This run uses the ASAP7 PDK with modified .lib files. The gates' delay, capacitance and power values were changed, so the results differ from those of the original ASAP7. The other PDK files (.lef, .gds, wire RC) are unchanged.

File: config.mk
export PLATFORM = asap7
export DESIGN_NAME = gen_clk_en_gen
export DESIGN_NICKNAME = d
export VERILOG_FILES = /design/src/rtl/clk_gen_pkg.sv /design/src/rtl/phase_acc_ch.sv /design/src/rtl/gen_clk_en_gen.sv
export SDC_FILE = /design/constraint.sdc
export NUM_CORES = 1
export LEC_CHECK = 0
export BUFFER_PORTS_ARGS = -buffer_cell BUFx2_ASAP7_75t_R
export CAP_MARGIN = 5
export CORE_MARGIN = 1
export CORE_UTILIZATION = 45
export CORNER = TC
export DETAILED_ROUTE_END_ITERATION = 6
export GPL_TIMING_DRIVEN = 0
export PLACE_DENSITY_LB_ADDON = 0.15
export SYNTH_ARGS = -nofsm -noshare
export SYNTH_HDL_FRONTEND = slang
export SYNTH_SLANG_ARGS = --single-unit
export TC_NLDM_LIB_FILES = /design/modified/asap7sc7p5t_AO_RVT_TT_nldm_211120.lib /design/modified/asap7sc7p5t_INVBUF_RVT_TT_nldm_220122.lib /design/modified/asap7sc7p5t_OA_RVT_TT_nldm_211120.lib /design/modified/asap7sc7p5t_SIMPLE_RVT_TT_nldm_211120.lib /design/modified/asap7sc7p5t_SEQ_RVT_TT_nldm_220123.lib
File: constraint.sdc
# times in ps, capacitances in fF
create_clock -name local_clk -period 1410 [get_ports local_clk]
set_input_delay 70.5 -clock local_clk [delete_from_list [all_inputs] [get_ports local_clk]]
set_output_delay 70.5 -clock local_clk [all_outputs]
set_load 5 [all_outputs]
File: src/rtl/clk_gen_pkg.sv
// Shared definitions for the clock-enable generator slice.
// Holds the default parameter values used by gen_clk_en_gen and
// phase_acc_ch, plus the channel-switch FSM state encoding.
package clk_gen_pkg;

  localparam int unsigned DEF_NUM_CH = 4;
  localparam int unsigned DEF_ACC_W  = 32;
  localparam int unsigned DEF_TMO    = 1024;
  localparam int unsigned DEF_CNT_W  = 16;

  typedef enum logic [1:0] {
    SW_IDLE  = 2'd0,
    SW_DRAIN = 2'd1,
    SW_ARM   = 2'd2
  } sw_state_e;

endpackage

File: src/rtl/phase_acc_ch.sv
// One phase-accumulator clock-enable channel.
// Ports:
//   clk_i   - clock, rising edge
//   rst_ni  - asynchronous active-low reset
//   en_i    - run enable; while low, acc/tick/lvl are held at 0
//   inc_i   - phase increment added every enabled cycle
//   tick_o  - registered carry-out of the accumulator (one-cycle pulse)
//   lvl_o   - toggles in the cycle after each tick (half-rate square wave)
module phase_acc_ch
  import clk_gen_pkg::*;
#(
  parameter int unsigned ACC_W = DEF_ACC_W
) (
  input  logic             clk_i,
  input  logic             rst_ni,
  input  logic             en_i,
  input  logic [ACC_W-1:0] inc_i,
  output logic             tick_o,
  output logic             lvl_o
);

  logic [ACC_W-1:0] acc_q, acc_d;
  logic             tick_q, tick_d;
  logic             lvl_q, lvl_d;
  logic [ACC_W:0]   sum;

  always_comb begin
    sum    = {1'b0, acc_q} + {1'b0, inc_i};
    acc_d  = '0;
    tick_d = 1'b0;
    lvl_d  = 1'b0;
    if (en_i) begin
      acc_d  = sum[ACC_W-1:0];
      tick_d = sum[ACC_W];
      lvl_d  = lvl_q ^ tick_q;
    end
  end

  always_ff @(posedge clk_i or negedge rst_ni) begin
    if (!rst_ni) begin
      acc_q  <= '0;
      tick_q <= 1'b0;
      lvl_q  <= 1'b0;
    end else begin
      acc_q  <= acc_d;
      tick_q <= tick_d;
      lvl_q  <= lvl_d;
    end
  end

  assign tick_o = tick_q;
  assign lvl_o  = lvl_q;

endmodule

File: src/rtl/gen_clk_en_gen.sv
// Multi-channel phase-accumulator clock-enable generator with a glitch-free
// output-channel switch.
// Ports:
//   local_clk           - sole clock, rising edge
//   rst                 - asynchronous active-low reset
//   cfg_wr/cfg_ch/cfg_inc - write a channel's phase increment
//   ch_en               - per-channel run enable
//   sel_valid/sel_ready - channel-switch request handshake (ready only in IDLE)
//   sel_req             - requested output channel
//   tick/lvl            - per-channel enable pulse / toggle level
//   sel_tick            - tick of the selected channel, gated during a switch
//   sel_ch              - currently selected channel
//   sel_err             - one-cycle pulse when a switch times out
//   tick_cnt            - sel_tick count since the last completed switch
module gen_clk_en_gen
  import clk_gen_pkg::*;
#(
  parameter int unsigned NUM_CH = DEF_NUM_CH,
  parameter int unsigned ACC_W  = DEF_ACC_W,
  parameter int unsigned TMO    = DEF_TMO,
  parameter int unsigned CNT_W  = DEF_CNT_W
) (
  input  logic                      local_clk,
  input  logic                      rst,
  input  logic                      cfg_wr,
  input  logic [$clog2(NUM_CH)-1:0] cfg_ch,
  input  logic [ACC_W-1:0]          cfg_inc,
  input  logic [NUM_CH-1:0]         ch_en,
  input  logic                      sel_valid,
  output logic                      sel_ready,
  input  logic [$clog2(NUM_CH)-1:0] sel_req,
  output logic [NUM_CH-1:0]         tick,
  output logic [NUM_CH-1:0]         lvl,
  output logic                      sel_tick,
  output logic [$clog2(NUM_CH)-1:0] sel_ch,
  output logic                      sel_err,
  output logic [CNT_W-1:0]          tick_cnt
);

  localparam int unsigned SEL_W = $clog2(NUM_CH);
  localparam int unsigned TMO_W = $clog2(TMO + 1);

  logic [ACC_W-1:0] inc_q [NUM_CH];

  always_ff @(posedge local_clk or negedge rst) begin
    if (!rst) begin
      for (int unsigned i = 0; i < NUM_CH; i++) inc_q[i] <= '0;
    end else if (cfg_wr && (32'(cfg_ch) < NUM_CH)) begin
      inc_q[cfg_ch] <= cfg_inc;
    end
  end

  for (genvar g = 0; g < NUM_CH; g++) begin : g_ch
    phase_acc_ch #(
      .ACC_W(ACC_W)
    ) u_ch (
      .clk_i (local_clk),
      .rst_ni(rst),
      .en_i  (ch_en[g]),
      .inc_i (inc_q[g]),
      .tick_o(tick[g]),
      .lvl_o (lvl[g])
    );
  end

  sw_state_e        state_q, state_d;
  logic [SEL_W-1:0] sel_ch_q, sel_ch_d;
  logic [SEL_W-1:0] target_q, target_d;
  logic [TMO_W-1:0] tmo_q, tmo_d;
  logic [CNT_W-1:0] cnt_q, cnt_d;
  logic             sel_err_q, sel_err_d;
  logic             timeout;

  // tmo_q counts cycles spent in DRAIN+ARM; it is cleared on accept so the
  // TMO-th cycle of a switch is the one that aborts it.
  always_comb begin
    state_d   = state_q;
    sel_ch_d  = sel_ch_q;
    target_d  = target_q;
    tmo_d     = tmo_q;
    cnt_d     = cnt_q;
    sel_err_d = 1'b0;
    sel_tick  = 1'b0;
    timeout   = (tmo_q == TMO_W'(TMO - 1));
    unique case (state_q)
      SW_IDLE: begin
        sel_tick = tick[sel_ch_q];
        if (sel_tick) cnt_d = cnt_q + CNT_W'(1);
        if (sel_valid && (32'(sel_req) < NUM_CH) && (sel_req != sel_ch_q)) begin
          target_d = sel_req;
          tmo_d    = '0;
          state_d  = SW_DRAIN;
        end
      end
      SW_DRAIN: begin
        tmo_d = tmo_q + TMO_W'(1);
        if (timeout) begin
          sel_err_d = 1'b1;
          state_d   = SW_IDLE;
        end else if (tick[sel_ch_q] || !ch_en[sel_ch_q]) begin
          state_d = SW_ARM;
        end
      end
      SW_ARM: begin
        tmo_d = tmo_q + TMO_W'(1);
        if (timeout) begin
          sel_err_d = 1'b1;
          state_d   = SW_IDLE;
        end else if (tick[target_q]) begin
          // The target's first tick only aligns the switch; it is swallowed.
          sel_ch_d = target_q;
          cnt_d    = '0;
          state_d  = SW_IDLE;
        end
      end
      default: state_d = SW_IDLE;
    endcase
  end

  always_ff @(posedge local_clk or negedge rst) begin
    if (!rst) begin
      state_q   <= SW_IDLE;
      sel_ch_q  <= '0;
      target_q  <= '0;
      tmo_q     <= '0;
      cnt_q     <= '0;
      sel_err_q <= 1'b0;
    end else begin
      state_q   <= state_d;
      sel_ch_q  <= sel_ch_d;
      target_q  <= target_d;
      tmo_q     <= tmo_d;
      cnt_q     <= cnt_d;
      sel_err_q <= sel_err_d;
    end
  end

  assign sel_ready = (state_q == SW_IDLE);
  assign sel_ch    = sel_ch_q;
  assign sel_err   = sel_err_q;
  assign tick_cnt  = cnt_q;

endmodule

File: asap7_excerpts/config.mk
# Some lines of asap7/config.mk
# The design's config.mk overrides what is set with ?=.
export DONT_USE_CELLS          = *x1p*_ASAP7* *xp*_ASAP7*
export DONT_USE_CELLS          += SDF* ICG*
export PLACE_DENSITY ?= 0.60
export MIN_ROUTING_LAYER       ?= M2
export MIN_CLK_ROUTING_LAYER   ?= M4
export MAX_ROUTING_LAYER       ?= M7
File: asap7_excerpts/tech.lef
# Some lines of asap7/lef/asap7_tech_1x_201209.lef
LAYER M2
  TYPE ROUTING ;
  DIRECTION HORIZONTAL ;
  WIDTH 0.018 ;
  PITCH 0.045 0.036 ;
END M2
LAYER M3
  TYPE ROUTING ;
  DIRECTION VERTICAL ;
  PITCH 0.036 ;
  WIDTH 0.018 ;
END M3
LAYER M4
  TYPE ROUTING ;
  DIRECTION HORIZONTAL ;
  PITCH 0.048 ;
  WIDTH 0.024 ;
END M4
LAYER M5
  TYPE ROUTING ;
  DIRECTION VERTICAL ;
  PITCH 0.048 ;
  WIDTH 0.024 ;
END M5
LAYER M6
  TYPE ROUTING ;
  DIRECTION HORIZONTAL ;
  PITCH 0.064 ;
  WIDTH 0.032 ;
END M6
LAYER M7
  TYPE ROUTING ;
  DIRECTION VERTICAL ;
  PITCH 0.064 ;
  WIDTH 0.032 ;
  TYPE ROUTING ;
  DIRECTION VERTICAL ;
END M7
# Some lines of asap7/lef/asap7sc7p5t_28_R_1x_220121a.lef
SITE asap7sc7p5t
  CLASS CORE ;
  SIZE 0.054 BY 0.270 ;
END asap7sc7p5t
File: asap7_excerpts/setRC.tcl
# Some lines of asap7/setRC.tcl
# kohm/um and fF/um, for estimates until the routed wires are extracted.
set_layer_rc -layer M2 -resistance 4.62311E-02 -capacitance 1.84542E-01
set_layer_rc -layer M3 -resistance 3.63251E-02 -capacitance 1.53955E-01
set_layer_rc -layer M4 -resistance 2.03083E-02 -capacitance 1.89434E-01
set_layer_rc -layer M5 -resistance 1.93005E-02 -capacitance 1.71593E-01
set_layer_rc -layer M6 -resistance 1.18619E-02 -capacitance 1.76146E-01
set_layer_rc -layer M7 -resistance 1.25311E-02 -capacitance 1.47030E-01
set_wire_rc -signal -resistance 3.23151E-02 -capacitance 1.73323E-01
set_wire_rc -clock -resistance 5.13971E-02 -capacitance 1.44549E-01
File: asap7_excerpts/modified/cells.lib
/* Modified .lib (not the original ASAP7 values) */
/* An excerpt, not the whole library; the values are the modified ones that the flow read. It holds,
   for a selection of cell families, the type with the most instances after synthesis of run 1. Some
   cells of the worst setup path after synthesis of run 1 are included. Delay tables are given for
   some arcs of that path, cut to the rows and columns near its slews and loads. Of an arc's
   conditions, only those that set its delay on the path are kept. Further tables are examples, with
   their first few index points only. All files have the units and conditions of the first. Other
   cells, attributes and tables are omitted. */
/* /design/modified/asap7sc7p5t_AO_RVT_TT_nldm_211120.lib (modified) */
library (asap7sc7p5t_AO_RVT_TT_nldm_211120) {
  delay_model : table_lookup;
  capacitive_load_unit (1,ff);
  leakage_power_unit : "1pW";
  time_unit : "1ps";
  voltage_unit : "1V";
  nom_voltage : 0.7;
  lu_table_template (delay_template_7x7_x1) {
    variable_1 : input_net_transition;
    variable_2 : total_output_net_capacitance;
  }
  power_lut_template (power_template_7x7_x1) {
    variable_1 : input_transition_time;
    variable_2 : total_output_net_capacitance;
  }
  cell (AO21x1_ASAP7_75t_R) {
    area : 0.08748;
    leakage_power () {
      value : 127.4;
    }
    pin (Y) {
      direction : output;
      function : "(A1 * A2) + (B)";
      internal_power () {
        related_pin : "B";
        when : "(!A1 * !A2)";
        rise_power (power_template_7x7_x1) {
          index_1 ("5, 10, 20");
          index_2 ("0.72, 1.44");
          values ( \
            "0.107136, 0.111434", \
            "0.102727, 0.106781", \
            "0.0984062, 0.101823" \
          );
        }
      }
    }
    pin (A1) {
      direction : input;
      capacitance : 0.628308;
    }
    pin (A2) {
      direction : input;
      capacitance : 0.644123;
    }
    pin (B) {
      direction : input;
      capacitance : 0.644933;
    }
  }
  cell (AO21x2_ASAP7_75t_R) {
    area : 0.10206;
    pin (Y) {
      direction : output;
      function : "(A1 * A2) + (B)";
      timing () {
        related_pin : "B";
        timing_sense : positive_unate;
        timing_type : combinational;
        when : "(!A1 * A2)";
        cell_fall (delay_template_7x7_x1) {
          index_1 ("5, 10, 20");
          index_2 ("1.44, 2.88");
          values ( \
            "38.0544, 43.2807", \
            "39.9442, 45.1686", \
            "43.7841, 49.0444" \
          );
        }
      }
    }
    pin (A1) {
      direction : input;
      capacitance : 0.628663;
    }
    pin (A2) {
      direction : input;
      capacitance : 0.646134;
    }
    pin (B) {
      direction : input;
      capacitance : 0.646864;
    }
  }
}
/* /design/modified/asap7sc7p5t_INVBUF_RVT_TT_nldm_220122.lib (modified) */
library (asap7sc7p5t_INVBUF_RVT_TT_nldm_211120) {
  lu_table_template (delay_template_7x7_x1) {
    variable_1 : input_net_transition;
    variable_2 : total_output_net_capacitance;
  }
  cell (BUFx2_ASAP7_75t_R) {
    area : 0.0729;
    leakage_power () {
      value : 274.216;
    }
    pin (Y) {
      direction : output;
      function : "A";
      timing () {
        related_pin : "A";
        timing_sense : positive_unate;
        timing_type : combinational;
        cell_rise (delay_template_7x7_x1) {
          index_1 ("5, 10, 20");
          index_2 ("1.44, 2.88");
          values ( \
            "19.1958, 22.9541", \
            "21.2108, 24.8901", \
            "24.8726, 28.5768" \
          );
        }
      }
    }
    pin (A) {
      direction : input;
      capacitance : 0.523593;
    }
  }
  cell (INVx1_ASAP7_75t_R) {
    area : 0.04374;
    leakage_power () {
      value : 47.5777;
    }
    pin (Y) {
      direction : output;
      function : "!A";
      timing () {
        related_pin : "A";
        timing_sense : negative_unate;
        timing_type : combinational;
        cell_rise (delay_template_7x7_x1) {
          index_1 ("5, 10, 20");
          index_2 ("0.72, 1.44, 2.88");
          values ( \
            "5.66386, 8.06982, 12.7719", \
            "7.13348, 9.52504, 14.1966", \
            "9.50642, 12.5203, 17.355" \
          );
        }
      }
    }
    pin (A) {
      direction : input;
      capacitance : 0.694319;
    }
  }
}
/* /design/modified/asap7sc7p5t_OA_RVT_TT_nldm_211120.lib (modified) */
library (asap7sc7p5t_OA_RVT_TT_nldm_211120) {
  lu_table_template (delay_template_7x7_x1) {
    variable_1 : input_net_transition;
    variable_2 : total_output_net_capacitance;
  }
  cell (OA211x2_ASAP7_75t_R) {
    area : 0.11664;
    pin (Y) {
      direction : output;
      function : "(A1 * B * C) + (A2 * B * C)";
      timing () {
        related_pin : "A2";
        timing_sense : positive_unate;
        timing_type : combinational;
        cell_fall (delay_template_7x7_x1) {
          index_1 ("20, 40, 80");
          index_2 ("1.44, 2.88");
          values ( \
            "29.3507, 32.5931", \
            "34.8123, 38.0145", \
            "43.7012, 47.0675" \
          );
        }
      }
    }
    pin (A1) {
      direction : input;
      capacitance : 0.654043;
    }
    pin (A2) {
      direction : input;
      capacitance : 0.692657;
    }
    pin (B) {
      direction : input;
      capacitance : 0.527708;
    }
    pin (C) {
      direction : input;
      capacitance : 0.541968;
    }
  }
  cell (OA21x2_ASAP7_75t_R) {
    area : 0.10206;
    leakage_power () {
      value : 202.717;
    }
    pin (Y) {
      direction : output;
      function : "(A1 * B) + (A2 * B)";
    }
    pin (A1) {
      direction : input;
      capacitance : 0.743277;
    }
    pin (A2) {
      direction : input;
      capacitance : 0.783754;
    }
    pin (B) {
      direction : input;
      capacitance : 0.767356;
    }
  }
}
/* /design/modified/asap7sc7p5t_SIMPLE_RVT_TT_nldm_211120.lib (modified) */
library (asap7sc7p5t_SIMPLE_RVT_TT_nldm_211120) {
  lu_table_template (delay_template_7x7_x1) {
    variable_1 : input_net_transition;
    variable_2 : total_output_net_capacitance;
  }
  power_lut_template (power_template_7x7_x1) {
    variable_1 : input_transition_time;
    variable_2 : total_output_net_capacitance;
  }
  cell (AND2x2_ASAP7_75t_R) {
    area : 0.08748;
    leakage_power () {
      value : 137.803;
    }
    pin (Y) {
      direction : output;
      function : "(A * B)";
      timing () {
        related_pin : "A";
        timing_sense : positive_unate;
        timing_type : combinational;
        cell_rise (delay_template_7x7_x1) {
          index_1 ("5, 10");
          index_2 ("1.44, 2.88, 5.76");
          values ( \
            "19.6216, 23.2398, 29.5261", \
            "20.8447, 24.452, 30.7625" \
          );
        }
      }
    }
    pin (A) {
      direction : input;
      capacitance : 0.579991;
    }
    pin (B) {
      direction : input;
      capacitance : 0.631586;
    }
  }
  cell (MAJx2_ASAP7_75t_R) {
    area : 0.13122;
    leakage_power () {
      value : 239.902;
    }
    pin (Y) {
      direction : output;
      function : "(A * B) + (A * C) + (B * C)";
      timing () {
        related_pin : "A";
        timing_sense : positive_unate;
        timing_type : combinational;
        cell_rise (delay_template_7x7_x1) {
          index_1 ("5, 10");
          index_2 ("1.44, 2.88");
          values ( \
            "32.0556, 37.7437", \
            "34.2376, 39.9145" \
          );
        }
      }
    }
    pin (A) {
      direction : input;
      capacitance : 0.705189;
    }
    pin (B) {
      direction : input;
      capacitance : 1.3307;
    }
    pin (C) {
      direction : input;
      capacitance : 1.13163;
    }
  }
  cell (NAND2x1_ASAP7_75t_R) {
    area : 0.08748;
    leakage_power () {
      value : 95.7973;
    }
    pin (Y) {
      direction : output;
      function : "(!A) + (!B)";
      timing () {
        related_pin : "A";
        timing_sense : negative_unate;
        timing_type : combinational;
        cell_rise (delay_template_7x7_x1) {
          index_1 ("5, 10, 20");
          index_2 ("0.72, 1.44, 2.88");
          values ( \
            "9.85825, 12.6742, 18.1667", \
            "11.4879, 14.3963, 19.8704", \
            "14.9632, 17.8168, 23.3587" \
          );
        }
      }
    }
    pin (A) {
      direction : input;
      capacitance : 1.47537;
    }
    pin (B) {
      direction : input;
      capacitance : 1.47559;
    }
  }
  cell (NOR2x1_ASAP7_75t_R) {
    area : 0.08748;
    leakage_power () {
      value : 103.399;
    }
    pin (Y) {
      direction : output;
      function : "(!A * !B)";
      timing () {
        related_pin : "A";
        timing_sense : negative_unate;
        timing_type : combinational;
        cell_rise (delay_template_7x7_x1) {
          index_1 ("5, 10");
          index_2 ("0.72, 1.44");
          values ( \
            "9.68598, 12.614", \
            "11.2552, 14.2064" \
          );
        }
      }
    }
    pin (A) {
      direction : input;
      capacitance : 1.28174;
    }
    pin (B) {
      direction : input;
      capacitance : 1.30199;
    }
  }
  cell (OR2x2_ASAP7_75t_R) {
    area : 0.08748;
    leakage_power () {
      value : 258.32;
    }
    pin (Y) {
      direction : output;
      function : "(A) + (B)";
    }
    pin (A) {
      direction : input;
      capacitance : 0.552322;
    }
    pin (B) {
      direction : input;
      capacitance : 0.567633;
    }
  }
  cell (OR2x6_ASAP7_75t_R) {
    area : 0.17496;
    pin (Y) {
      direction : output;
      function : "(A) + (B)";
      timing () {
        related_pin : "B";
        timing_sense : positive_unate;
        timing_type : combinational;
        cell_fall (delay_template_7x7_x1) {
          index_1 ("20, 40");
          index_2 ("2.88, 5.76, 11.52");
          values ( \
            "43.71, 47.8886, 54.598", \
            "50.9509, 55.1476, 61.8669" \
          );
        }
      }
    }
    pin (A) {
      direction : input;
      capacitance : 1.10827;
    }
    pin (B) {
      direction : input;
      capacitance : 1.09318;
    }
  }
  cell (OR5x1_ASAP7_75t_R) {
    area : 0.11664;
    pin (Y) {
      direction : output;
      function : "(A) + (B) + (C) + (D) + (E)";
      timing () {
        related_pin : "E";
        timing_sense : positive_unate;
        timing_type : combinational;
        cell_fall (delay_template_7x7_x1) {
          index_1 ("10, 20");
          index_2 ("1.44, 2.88");
          values ( \
            "75.045, 85.7552", \
            "77.8231, 88.5246" \
          );
        }
      }
    }
    pin (A) {
      direction : input;
      capacitance : 0.56316;
    }
    pin (B) {
      direction : input;
      capacitance : 0.511937;
    }
    pin (C) {
      direction : input;
      capacitance : 0.510127;
    }
    pin (D) {
      direction : input;
      capacitance : 0.510813;
    }
    pin (E) {
      direction : input;
      capacitance : 0.551479;
    }
  }
  cell (TIEHIx1_ASAP7_75t_R) {
    area : 0.04374;
    leakage_power () {
      value : 1.08727;
    }
    pin (H) {
      direction : output;
      function : "1";
    }
  }
  cell (XOR2x2_ASAP7_75t_R) {
    area : 0.16038;
    leakage_power () {
      value : 433.124;
    }
    pin (Y) {
      direction : output;
      function : "(A * !B) + (!A * B)";
      timing () {
        related_pin : "A";
        timing_sense : positive_unate;
        timing_type : combinational;
        when : "!B";
        cell_rise (delay_template_7x7_x1) {
          index_1 ("5, 10, 20");
          index_2 ("1.44, 2.88, 5.76");
          values ( \
            "31.8043, 37.1982, 46.4424", \
            "33.4698, 38.86, 48.1041", \
            "36.558, 41.9231, 51.1349" \
          );
        }
      }
      internal_power () {
        related_pin : "B";
        when : "!A";
        rise_power (power_template_7x7_x1) {
          index_1 ("5, 10, 20");
          index_2 ("1.44, 2.88, 5.76");
          values ( \
            "0.245593, 0.253274, 0.263092", \
            "0.242117, 0.250222, 0.260177", \
            "0.23866, 0.245877, 0.251658" \
          );
        }
      }
    }
    pin (A) {
      direction : input;
      capacitance : 1.01292;
    }
    pin (B) {
      direction : input;
      capacitance : 1.06923;
    }
  }
}
/* /design/modified/asap7sc7p5t_SEQ_RVT_TT_nldm_220123.lib (modified) */
library (asap7sc7p5t_SEQ_RVT_TT_nldm_220123) {
  lu_table_template (delay_template_7x7) {
    variable_1 : input_net_transition;
    variable_2 : total_output_net_capacitance;
  }
  power_lut_template (passive_power_template_7x1) {
    variable_1 : input_transition_time;
  }
  cell (DFFASRHQNx1_ASAP7_75t_R) {
    area : 0.37908;
    leakage_power () {
      value : 516.513;
    }
    pin (QN) {
      direction : output;
      function : "IQN";
      timing () {
        related_pin : "CLK";
        timing_sense : non_unate;
        timing_type : rising_edge;
        cell_fall (delay_template_7x7) {
          index_1 ("5, 10");
          index_2 ("2.88, 5.76");
          values ( \
            "55.1172, 66.1291", \
            "56.5352, 67.5471" \
          );
        }
      }
    }
    pin (CLK) {
      direction : input;
      capacitance : 0.648059;
      internal_power () {
        when : "(!D * !RESETN * !SETN * !QN)";
        rise_power (passive_power_template_7x1) {
          index_1 ("5, 10, 20");
          values ( \
            "0.224292, 0.221851, 0.217752" \
          );
        }
      }
    }
    pin (D) {
      direction : input;
      capacitance : 0.786351;
    }
    pin (RESETN) {
      direction : input;
      capacitance : 1.03571;
    }
    pin (SETN) {
      direction : input;
      capacitance : 1.51123;
    }
    ff (IQN,IQNN) {
      clear : "!SETN";
      clocked_on : "CLK";
      next_state : "!D";
      preset : "!RESETN";
    }
  }
}
(results with the modified .lib)
The excerpt's cells in the synthesized netlist of run 1
Instances and area
  DFFASRHQNx1: count 298, area of all instances 112.966 um^2
  AO21x1: count 213, area of all instances 18.633 um^2
  NOR2x1: count 186, area of all instances 16.271 um^2
  AND2x2: count 163, area of all instances 14.259 um^2
  XOR2x2: count 141, area of all instances 22.614 um^2
  OR2x2: count 138, area of all instances 12.072 um^2
  NAND2x1: count 119, area of all instances 10.410 um^2
  OA21x2: count 105, area of all instances 10.716 um^2
  BUFx2: count 98, area of all instances 7.144 um^2
  INVx1: count 98, area of all instances 4.287 um^2
  MAJx2: count 96, area of all instances 12.597 um^2
  OA211x2: count 44, area of all instances 5.132 um^2
  OR5x1: count 12, area of all instances 1.400 um^2
  OR2x6: count 1, area of all instances 0.175 um^2
  AO21x2: count 1, area of all instances 0.102 um^2
  TIEHIx1: count 1, area of all instances 0.044 um^2
  other types (26): count 516, area of all instances 66.674 um^2
  total: count 2230, area of all instances 315.497 um^2

Slew, load and delay along the worst setup path after synthesis of run 1
Ideal clock, no wire load.
Launch
  kind: flip-flop to flip-flop
  clock arrival at the launching flip-flop: 0.0 ps
Arc by arc
  DFFASRHQNx1: arc CLK -> QN, edges rise -> fall, input transition 0.0 ps, fanout 6, output load 3.72 fF, arc delay 56.9 ps
  OR4x2: arc D -> Y, edges fall -> fall, input transition 35.7 ps, fanout 6, output load 4.20 fF, arc delay 86.8 ps
  OR4x2: arc D -> Y, edges fall -> fall, input transition 40.0 ps, fanout 4, output load 3.62 fF, arc delay 85.7 ps
  OR2x6: arc B -> Y, edges fall -> fall, input transition 37.0 ps, fanout 4, output load 3.09 fF, arc delay 50.2 ps
  OR5x1: arc E -> Y, edges fall -> fall, input transition 17.9 ps, fanout 4, output load 2.56 fF, arc delay 85.5 ps
  OR4x2: arc D -> Y, edges fall -> fall, input transition 43.1 ps, fanout 3, output load 3.66 fF, arc delay 86.5 ps
  OA211x2: arc A2 -> Y, edges fall -> fall, input transition 37.3 ps, fanout 1, output load 0.65 fF, arc delay 32.3 ps
  AO21x2: arc B -> Y, edges fall -> fall, input transition 10.6 ps, fanout 1, output load 0.78 fF, arc delay 37.8 ps
At the end point
  arrival: 521.8 ps
  data required time: 1403.1 ps
  setup slack: 881.4 ps

(results with the modified .lib)
==> results of run 1 <==
timing repair:
| item | in CTS | in global routing |
|---|---|---|
| gates resized for setup | 0 | 0 |
| setup endpoints to repair | 0 | 0 |
| endpoints found under the hold margin | 33 | 0 |
| hold buffers | 5 | 0 |
registers in the layout, indices dropped and copies added, names as in the netlist:
name and flops:
target_q 2, g_ch.u_ch.acc_q 128, g_ch.u_ch.lvl_o 4, state_q 2, inc_q 128, sel_ch 2
tmo_q 11, g_ch.u_ch.tick_o 4, tick_cnt 16, sel_err 1
area by class of cell:
type | count | area [sq um] | area share
Timing Repair Buffer | 78 | 7.61 | 0.0216
Tap cell | 243 | 7.09 | 0.0201
Buffer | 99 | 7.23 | 0.0206
Clock inverter | 10 | 1.02 | 0.00290
Inverter | 98 | 4.29 | 0.0122
Tie cell | 298 | 13.0 | 0.0371
Clock buffer | 28 | 7.52 | 0.0214
Sequential cell | 298 | 113 | 0.321
Multi-Input combinational cell | 1734 | 191 | 0.543
synth_stat cells (4+ instances only):
| cell | n | area, sq um |
|---|---|---|
| DFFASRHQNx1 | 298 | 113 |
| MAJx2 | 96 | 12.6 |
| FAx1 | 4 | 0.816 |
| OA211x2 | 44 | 5.13 |
| OR4x1 | 34 | 3.47 |
| XNOR2x2 | 118 | 18.9 |
| INVx1 | 98 | 4.29 |
| AO32x1 | 7 | 0.816 |
| AO211x2 | 9 | 2.10 |
| OR2x2 | 138 | 12.1 |
| OAI22x1 | 7 | 1.02 |
| AO21x1 | 213 | 18.6 |
| OR5x1 | 12 | 1.40 |
| AOI211x1 | 9 | 1.57 |
| AND4x1 | 46 | 4.69 |
| NOR2x1 | 186 | 16.3 |
| NAND2x1 | 119 | 10.4 |
| OR3x1 | 50 | 4.37 |
| AND2x2 | 163 | 14.3 |
| NAND3x1 | 4 | 0.642 |
| AOI22x1 | 4 | 0.583 |
| OA222x2 | 4 | 0.700 |
| AO221x1 | 16 | 2.33 |
| AND3x1 | 50 | 4.37 |
| OAI21x1 | 72 | 8.40 |
| OA221x2 | 10 | 2.33 |
| OA22x2 | 15 | 2.19 |
| XOR2x2 | 141 | 22.6 |
| OR4x2 | 4 | 0.467 |
| OA21x2 | 105 | 10.7 |
| AOI21x1 | 38 | 4.43 |
| NOR3x1 | 6 | 0.962 |
| BUFx2 | 98 | 7.14 |
worst paths after layout:
path                              from            to  slack, ps  cells past startpoint
setup / recovery              tmo_q[0]   tick_cnt[4]        839                      8
hold / removal              sel_req[0]   target_q[0]          9                      3
setup reg to reg              tmo_q[0]   tick_cnt[4]        839                      8
hold reg to reg            tick_cnt[5]   tick_cnt[5]         54                      1
max in group asynchronous          rst     inc_q[74]       1197                      5
min in group asynchronous          rst  tick_cnt[10]         20                      4
layer usage:
layer / vias up / part of all wire / track usage
M4: 83 / 0.096 / 0.0168
M6: 0 / 0 / 0
M3: 1013 / 0.49 / 0.210
M7: - / 0 / 0
M5: 0 / 0.014 / 0.0127
M1: 8142 / - / -
M2: 12541 / 0.40 / 0.254
critical path, delay by kind of cell (launching register included):
kind / cells / cell delay [ps]
buf+inv: 1 / 41
compound gates: 2 / 77
simple gates: 5 / 361
flops: 1 / 67
power by group through the flow:
stage | Clock [mW] | Sequential, mW | Combinational (mW)
final | 0.213 | 0.358 | 0.963
after global routing | 0.224 | 0.365 | 1.00
after CTS | 0.215 | 0.359 | 0.963
after detailed placement | 0 | 0.363 | 0.959
after global placement | 0 | 0.364 | 0.954
after floorplan | 0 | 0.351 | 0.875
logic make-up (layout without fill, tap and decap cells):
| logic type | count (synthesis) | after routing | share of synthesized area |
|---|---|---|---|
| AO/OA/AOI/OAI | 559 | 559 | 0.197 |
| flip-flops | 298 | 298 | 0.358 |
| other | 1 | 298 | 0.000139 |
| buffers and inverters | 197 | 313 | 0.0365 |
| AND/OR/NAND/NOR | 815 | 815 | 0.234 |
| adder cells (fa/ha/maj) | 100 | 100 | 0.0425 |
| XOR/XNOR | 260 | 260 | 0.132 |
==> run_results.csv, run 1 <==
group,metric,value,unit
timing,timing.hold.ws,8.99,ps
worst_setup_path,cp_max_fo,10,
cells_and_area,fin_cells,2886,
yosys,yosys_warnings,1,
clock_network,cts_max_path_buffers,3,
pwr,power,1.53,mW
global_routing,grt_usage,0.102,
timing,worst_pin_slew,207,ps
pwr,switchingPower,0.707,mW
drt,antenna_left,0,
timing,setup_slack,839,ps
placement,placed_cells,2843,
timing,fin_crit,571,ps
drt,vias,21779,
worst_setup_path,critical_path_required,1497,ps
clock_network,cts_setup_buffers,0,
clock_network,cts_htree_levels,1,
hold_path,hp-class,"input pin to register",
timing,max_clock_freq,1750,MHz
yosys,ys_seq_elements,298,
placement,dp_slack,845,ps
outcome,status,"finished clean",
worst_setup_path,cpPeakStageDelay,111,ps
pwr,p_sw_frac,0.461,
yosys,postSynthAreaPerCell,0.141,sq um
yosys,synthFlopType,"DFFASRHQNx1",
clock_network,path_clk_slew,20,ps
die,die_area,811,sq um
drt,drc_errors,0,
yosys,synth.distinct_cells,42,
drt,m2_length,2730,um
drt,post_drt_wl_per_cell,2.38,um
global_routing,grt_pass1_vias,19745,
flow_run,cap_violations,0,
worst_setup_path,critPathArrivalTime,658,ps
cells_and_area,area_growth,11.5,%
worst_setup_path,cp-start-kind,"register",
clock_network,clock-sinks,298,
timing,skew,10.6,ps
cells_and_area,fin_nets,2677,
die,dieHeight,28.5,um
worst_setup_path,crit_slowest_cell,"OR5x1",
worst_setup_path,critPathMostFrequentCell,"OR5x1",
pwr,p_seq_frac,0.233,
cells_and_area,layout_common_cells,"DFFASRHQNx1 (298), TIEHIx1 (298), AO21x1 (213), NOR2x1 (186), BUFx2 (170)",
drt,vias_per_cell,7.55,
yosys,syn_inst,2230,
drt,finalWirelength,6880,um
drt,wl_m3,3390,um
placement,gp_congestion,0.586,
drt,firstDrtPassIters,4,
cells_and_area,final_util,0.509,
cells_and_area,drive_above_1_share,0.403,
timing,setup_viol_count_final,0,
global_routing,grt_overflow_total,0,
die,boundaryPins,73,
placement,dp_hpwl,5280,um
yosys,synth_async_sr_flop_share,1.00,
timing,relSlewSlack,0.352,
timing,maxSlewViolCount,0,
die,coreArea,692,sq um
global_routing,grt_first_pass_wirelength,10600,um
pwr,power_density,4360,nW/um^2
drt,wl_m4,660,um
die,die_w,28.5,um
yosys,seq_area_frac_synth,0.358,
clock_network,cts-root-buf,"BUFx8",
die,initial_core_util,0.456,
yosys,synth_area,315,sq um
pwr,share_comb_of_total_power,0.628,
placement,place_area,343,sq um
cells_and_area,final_cell_area,352,sq um
worst_setup_path,path_cells,"OR3x1 -> OR5x1 -> OR5x1 -> NAND2x1 -> AND2x2 -> BUFx2 -> AO21x1 -> AO32x1",
cells_and_area,fillers,3558,
global_routing,grt_max_degree,69,
pwr,p_int,0.827,mW
timing,period_share,0.405,
pwr,pwr-share-clk,0.139,
timing,tns,0,ps
placement,port_buffers,68,
timing,rsz0062_at_grt,"no",
drt,drtIter0Drc,481,
pwr,ir_drop,1.32,mV
die,rows,97,
pwr,p_leak,376,nW
cells_and_area,n_antenna_cell,0,
clock_network,clk_latency,109,ps
timing,final_hold_viol_count,0,
worst_setup_path,crit_type,"register to register",
clock_network,cts_made_buffers,22,
clock_network,cts_tree,"built",
worst_setup_path,cp-end-kind,"register",
Power figures use the tool's default switching activity.
==> run 2: changes to the inputs <==
clock period = 496 ps   (was 1410 ps; I/O delays follow)
(results with the modified .lib)
==> run 2 against run 1 <==
Against the previous run:
- via count rose by 1.7%
- register-to-register slack got worse by 830 ps
- cell area rose by 1.7%
- maximum frequency rose by 16%
- highest routed layer is now M6
- sequential cell count did not move
- critical path depth fell by 1
- largest power group unchanged
- count of clock-buffer cells in the layout rose by 1
- utilization rose by 0.86 points
- die area did not move
- clock power rose to 2.6 times the previous value
- non-clock buffer count rose by 88
==> run_results.csv, run 2 (same netlist as run 1, synthesis figures left out) <==
group,metric,value,unit
cells_and_area,n_antenna_cell,0,
die,die_w,28.5,um
pwr,switchingPower,2.00,mW
pwr,share_comb_of_total_power,0.636,
pwr,power,4.34,mW
pwr,p_sw_frac,0.460,
timing,tns,0,ps
clock_network,path_clk_slew,19,ps
pwr,p_seq_frac,0.234,
placement,dp_slack,-42.8,ps
timing,fin_crit,491,ps
drt,vias_per_cell,7.46,
clock_network,cts_made_buffers,21,
drt,firstDrtPassIters,4,
placement,gp_congestion,0.579,
pwr,ir_drop,4.22,mV
placement,place_area,343,sq um
clock_network,clock-sinks,298,
die,die_area,811,sq um
cells_and_area,fin_nets,2764,
timing,period_share,0.990,
timing,timing.hold.ws,3.98,ps
worst_setup_path,cp_max_fo,5,
global_routing,grt_overflow_total,0,
timing,maxSlewViolCount,0,
global_routing,grt_usage,0.103,
cells_and_area,area_growth,13.4,%
worst_setup_path,critical_path_required,593,ps
global_routing,grt_max_degree,65,
timing,worst_pin_slew,221,ps
timing,skew,12.0,ps
flow_run,cap_violations,0,
die,dieHeight,28.5,um
drt,vias,22156,
timing,rsz0062_at_grt,"yes",
drt,post_drt_wl_per_cell,2.37,um
placement,placed_cells,2843,
worst_setup_path,cp-end-kind,"register",
drt,drtIter0Drc,569,
clock_network,clk_latency,107,ps
worst_setup_path,cp-start-kind,"register",
timing,relSlewSlack,0.309,
cells_and_area,final_cell_area,358,sq um
global_routing,grt_first_pass_wirelength,10700,um
pwr,pwr-share-clk,0.130,
clock_network,cts-root-buf,"BUFx8",
die,boundaryPins,73,
die,initial_core_util,0.456,
clock_network,cts_htree_levels,1,
timing,setup_slack,5.19,ps
die,coreArea,692,sq um
pwr,p_int,2.35,mW
clock_network,cts_tree,"built",
worst_setup_path,critPathArrivalTime,587,ps
drt,drc_errors,0,
pwr,p_leak,391,nW
timing,max_clock_freq,2040,MHz
timing,setup_viol_count_final,0,
placement,port_buffers,68,
cells_and_area,layout_common_cells,"DFFASRHQNx1 (298), TIEHIx1 (298), BUFx2 (238), AO21x1 (212), NOR2x1 (186)",
timing,final_hold_viol_count,0,
cells_and_area,final_util,0.517,
global_routing,grt_pass1_vias,19984,
pwr,power_density,12100,nW/um^2
cells_and_area,fin_cells,2971,
hold_path,hp-class,"input pin to register",
drt,finalWirelength,7040,um
clock_network,cts_max_path_buffers,3,
die,rows,97,
placement,dp_hpwl,5310,um
cells_and_area,drive_above_1_share,0.423,
drt,antenna_left,0,
outcome,status,"finished clean",
worst_setup_path,crit_type,"register to register",
-- run 2: final timing paths --
kind                             start               endpoint  slack [ps]  cells past startpoint
setup / recovery           tick_cnt[1]           tick_cnt[15]           5                      7
hold / removal             cfg_inc[11]             inc_q[107]           4                      3
setup reg to reg           tick_cnt[1]           tick_cnt[15]           5                      7
hold reg to reg            tick_cnt[5]            tick_cnt[5]          55                      1
max in group asynchronous          rst  g_ch[0].u_ch.acc_q[9]         210                      7
min in group asynchronous          rst           tick_cnt[10]           8                      4
-- run 2: worst max-delay path: stages, from the launching register on --
cell,delay [ps]
DFFASRHQNx1,62
OR4x2,78
OR4x2,70
OR2x6,44
OR5x1,73
OR4x2,86
OA211x2,31
AO21x2,39
-- run 2: area by class of cell --
| cell class | count | area, sq um |
|---|---|---|
| Buffer | 99 | 7.35 |
| Multi-Input combinational cell | 1734 | 191 |
| Tap cell | 243 | 7.09 |
| Sequential cell | 298 | 113 |
| Clock buffer | 29 | 7.23 |
| Timing Repair Buffer | 166 | 14.3 |
| Inverter | 98 | 4.29 |
| Fill cell | 3559 | 334 |
| Tie cell | 298 | 13.0 |
| Clock inverter | 6 | 0.437 |
-- run 2: layer usage --
layer	routed length (um)	vias to the layer above	GRT usage
M2	2790	12738	0.257
M7	0	-	0
M6	5	0	0
M3	3500	1022	0.214
M1	-	8314	-
M5	109	4	0.0126
M4	635	78	0.0177
-- run 2: repair_timing --
action                     CTS  global route
setup endpoints to repair   17             6
pin swaps                    9            11
hold buffers                77             0
setup buffers                9             7
hold endpoints to repair   208             0
gates resized for setup      4             2
-- run 2: power groups by stage --
| stage | Clock [mW] | Sequential, mW | Combinational (mW) |
|---|---|---|---|
| 6_report | 0.563 | 1.02 | 2.76 |
| 5_1_grt | 0.592 | 1.03 | 2.87 |
| 4_1_cts | 0.570 | 1.02 | 2.76 |
| 3_5_place_dp | 0 | 1.03 | 2.73 |
| 2_1_floorplan | 0 | 0.996 | 2.49 |
| 3_3_place_gp | 0 | 1.03 | 2.71 |
==> run 3: changes to the inputs <==
ABC_AREA = 1   (was not set)
PLACE_DENSITY = 0.64   (was not set)
PLACE_DENSITY_LB_ADDON = not set   (was 0.15)
(results with the modified .lib)
==> run 3 against run 2 <==
Against the previous run:
- utilization down 0.73 points
- synthesized area up 13%
- critical path type is now register to output pin
- die area up 12%
- combinational power up 53%
- maximum frequency up 19%
- highest routed layer is now M5
- non-clock buffer count down 8
- hold slack worse by 0.50 ps
- critical path depth up 1
- synthesized cell count up 37%
==> run_results.csv, run 3 <==
group,metric,value,unit
global_routing,grt_overflow_total,0,
timing,rsz0062_at_grt,"no",
pwr,share_comb_of_total_power,0.729,
yosys,synth.distinct_cells,38,
yosys,synth_most_common_cell,"INVx1",
die,die_area,911,sq um
die,initial_core_util,0.452,
yosys,synth_area_leader_cell,"DFFASRHQNx1",
timing,max_clock_freq,2430,MHz
cells_and_area,area_growth,12.7,%
cells_and_area,fin_nets,3629,
clock_network,path_clk_slew,21,ps
cells_and_area,fillers,4591,
cells_and_area,drive_above_1_share,0.258,
worst_setup_path,r2r_slack,128,ps
pwr,power,5.77,mW
die,boundaryPins,73,
yosys,seq_area_frac_synth,0.316,
clock_network,cts_tree,"built",
timing,maxSlewViolCount,0,
pwr,p_int,2.34,mW
pwr,pwr-share-clk,0.103,
timing,skew,12.6,ps
placement,dp_hpwl,6130,um
clock_network,cts_made_buffers,22,
timing,worst_pin_slew,187,ps
die,rows,104,
clock_network,clock-sinks,298,
pwr,p_seq_frac,0.168,
clock_network,cts_htree_levels,1,
yosys,yosys_warnings,1,
placement,placed_cells,3688,
global_routing,grt_max_degree,69,
timing,final_hold_viol_count,0,
drt,wl_m3,3950,um
pwr,ir_drop,5.38,mV
outcome,status,"finished clean",
cells_and_area,n_antenna_cell,0,
pwr,p_leak,380,nW
global_routing,grt_usage,0.103,
drt,wl_m4,573,um
die,die_w,30.2,um
drt,vias_per_cell,6.48,
yosys,ys_seq_elements,298,
pwr,switchingPower,3.44,mW
drt,antenna_left,0,
yosys,synthFlopType,"DFFASRHQNx1",
drt,m2_length,3100,um
cells_and_area,layout_common_cells,"INVx1 (719), OAI21x1 (512), NAND2x1 (354), DFFASRHQNx1 (298), TIEHIx1 (298)",
worst_setup_path,crit_type,"register to output pin",
pwr,p_sw_frac,0.595,
yosys,synth_async_sr_flop_share,1.00,
placement,gp_congestion,0.596,
worst_setup_path,cp_max_fo,10,
die,dieHeight,30.2,um
timing,setup_slack,85.2,ps
worst_setup_path,critical_path_required,471,ps
placement,place_area,385,sq um
worst_setup_path,cp-start-kind,"register",
cells_and_area,final_common_cell,"INVx1",
timing,timing.hold.ws,3.49,ps
cells_and_area,fin_cells,3855,
clock_network,cts_setup_buffers,0,
clock_network,cts_max_path_buffers,3,
hold_path,hp-class,"input pin to register",
yosys,synth_area,357,sq um
timing,period_share,0.828,
cells_and_area,final_util,0.510,
global_routing,grt_first_pass_wirelength,11900,um
drt,drtIter0Drc,309,
drt,post_drt_wl_per_cell,2.00,um
drt,highest_layer,"M5",
cells_and_area,final_cell_area,403,sq um
yosys,synth.cells.most_frequent,"INVx1 (719), OAI21x1 (512), NAND2x1 (354), DFFASRHQNx1 (298), NOR2x1 (295)",
yosys,postSynthAreaPerCell,0.117,sq um
timing,relSlewSlack,0.416,
timing,tns,0,ps
global_routing,grt_pass1_vias,22575,
timing,fin_crit,411,ps
yosys,syn_inst,3057,
yosys,synth.area.top_cells,"DFFASRHQNx1 (32%), OAI21x1 (17%), INVx1 (8.8%), NAND2x1 (8.7%), NOR2x1 (7.2%)",
placement,dp_slack,127,ps
timing,setup_viol_count_final,0,
clock_network,cts-root-buf,"BUFx8",
pwr,power_density,14300,nW/um^2
worst_setup_path,cp-end-kind,"output pin",
drt,finalWirelength,7720,um
drt,drc_errors,0,
drt,firstDrtPassIters,4,
clock_network,clk_latency,109,ps
placement,port_buffers,68,
flow_run,cap_violations,0,
worst_setup_path,critPathArrivalTime,386,ps
die,coreArea,790,sq um
yosys,netlist.area_leader.share,0.316,
drt,vias,24994,
==> run 3: power by group through the flow <==
| stage | Sequential, mW | Clock (mW) | Combinational [mW] |
|---|---|---|---|
| floorplan | 0.963 | 0 | 3.83 |
| global placement | 0.990 | 0 | 4.18 |
| detailed placement | 0.984 | 0 | 4.19 |
| CTS | 0.972 | 0.600 | 4.23 |
| global route | 0.985 | 0.623 | 4.41 |
| finish | 0.971 | 0.593 | 4.21 |
==> run 3: layout make-up <==
cell class / count / area, sq um / share of cell area
clock inverter: 13 / 1.15 / 0.00286
tie: 298 / 13.0 / 0.0324
sequential: 298 / 113 / 0.280
timing repair buffer: 203 / 16.7 / 0.0415
inverter: 767 / 34.3 / 0.0850
multi-input combinational: 1937 / 206 / 0.511
buffer: 54 / 4.08 / 0.0101
clock buffer: 24 / 7.06 / 0.0175
tap: 261 / 7.61 / 0.0189
==> run 3: what timing repair did <==
item	CTS	global route
hold buffers	127	3
hold endpoints to repair	339	3
resized for setup	0	0
==> run 3: final timing paths <==
kind	from	end	depth (start not counted)
setup reg to reg	inc_q[96]	g_ch[0].u_ch.acc_q[12]	11
max in group asynchronous	rst	tick_cnt[3]	7
hold / removal	cfg_inc[11]	inc_q[43]	4
setup / recovery	sel_ch[0]	sel_tick	8
min in group asynchronous	rst	g_ch[3].u_ch.acc_q[21]	5
hold reg to reg	tick_cnt[10]	tick_cnt[10]	1
==> run 3: critical path, stage by stage (launching register included) <==
cell and delay (ps):
DFFASRHQNx1 47, BUFx3 33, INVx1 23, OA21x2 23
OA21x2 21, OAI21x1 15, BUFx3 42, INVx1 30
BUFx2 40
==> run 3: cells by family (layout without fill, tap and decap cells) <==
kind of cell             Yosys count  in the layout  share of synthesized area
buffers and inverters            821           1061                      0.107
flip-flops                       298            298                      0.316
AND/OR/NAND/NOR                 1040           1040                      0.280
XOR/XNOR                         109            109                     0.0494
AO/OA/AOI/OAI                    781            781                      0.244
other                              1            298                   0.000122
adder cells (fa/ha/maj)            7              7                    0.00339
==> run 3: per-layer routing <==
metal  global-route usage  up-vias
M7                      0        -
M4                 0.0110       92
M5                 0.0101        0
M2                  0.258    14001
M6                      0        0
M1                      -     9971
M3                  0.222      930
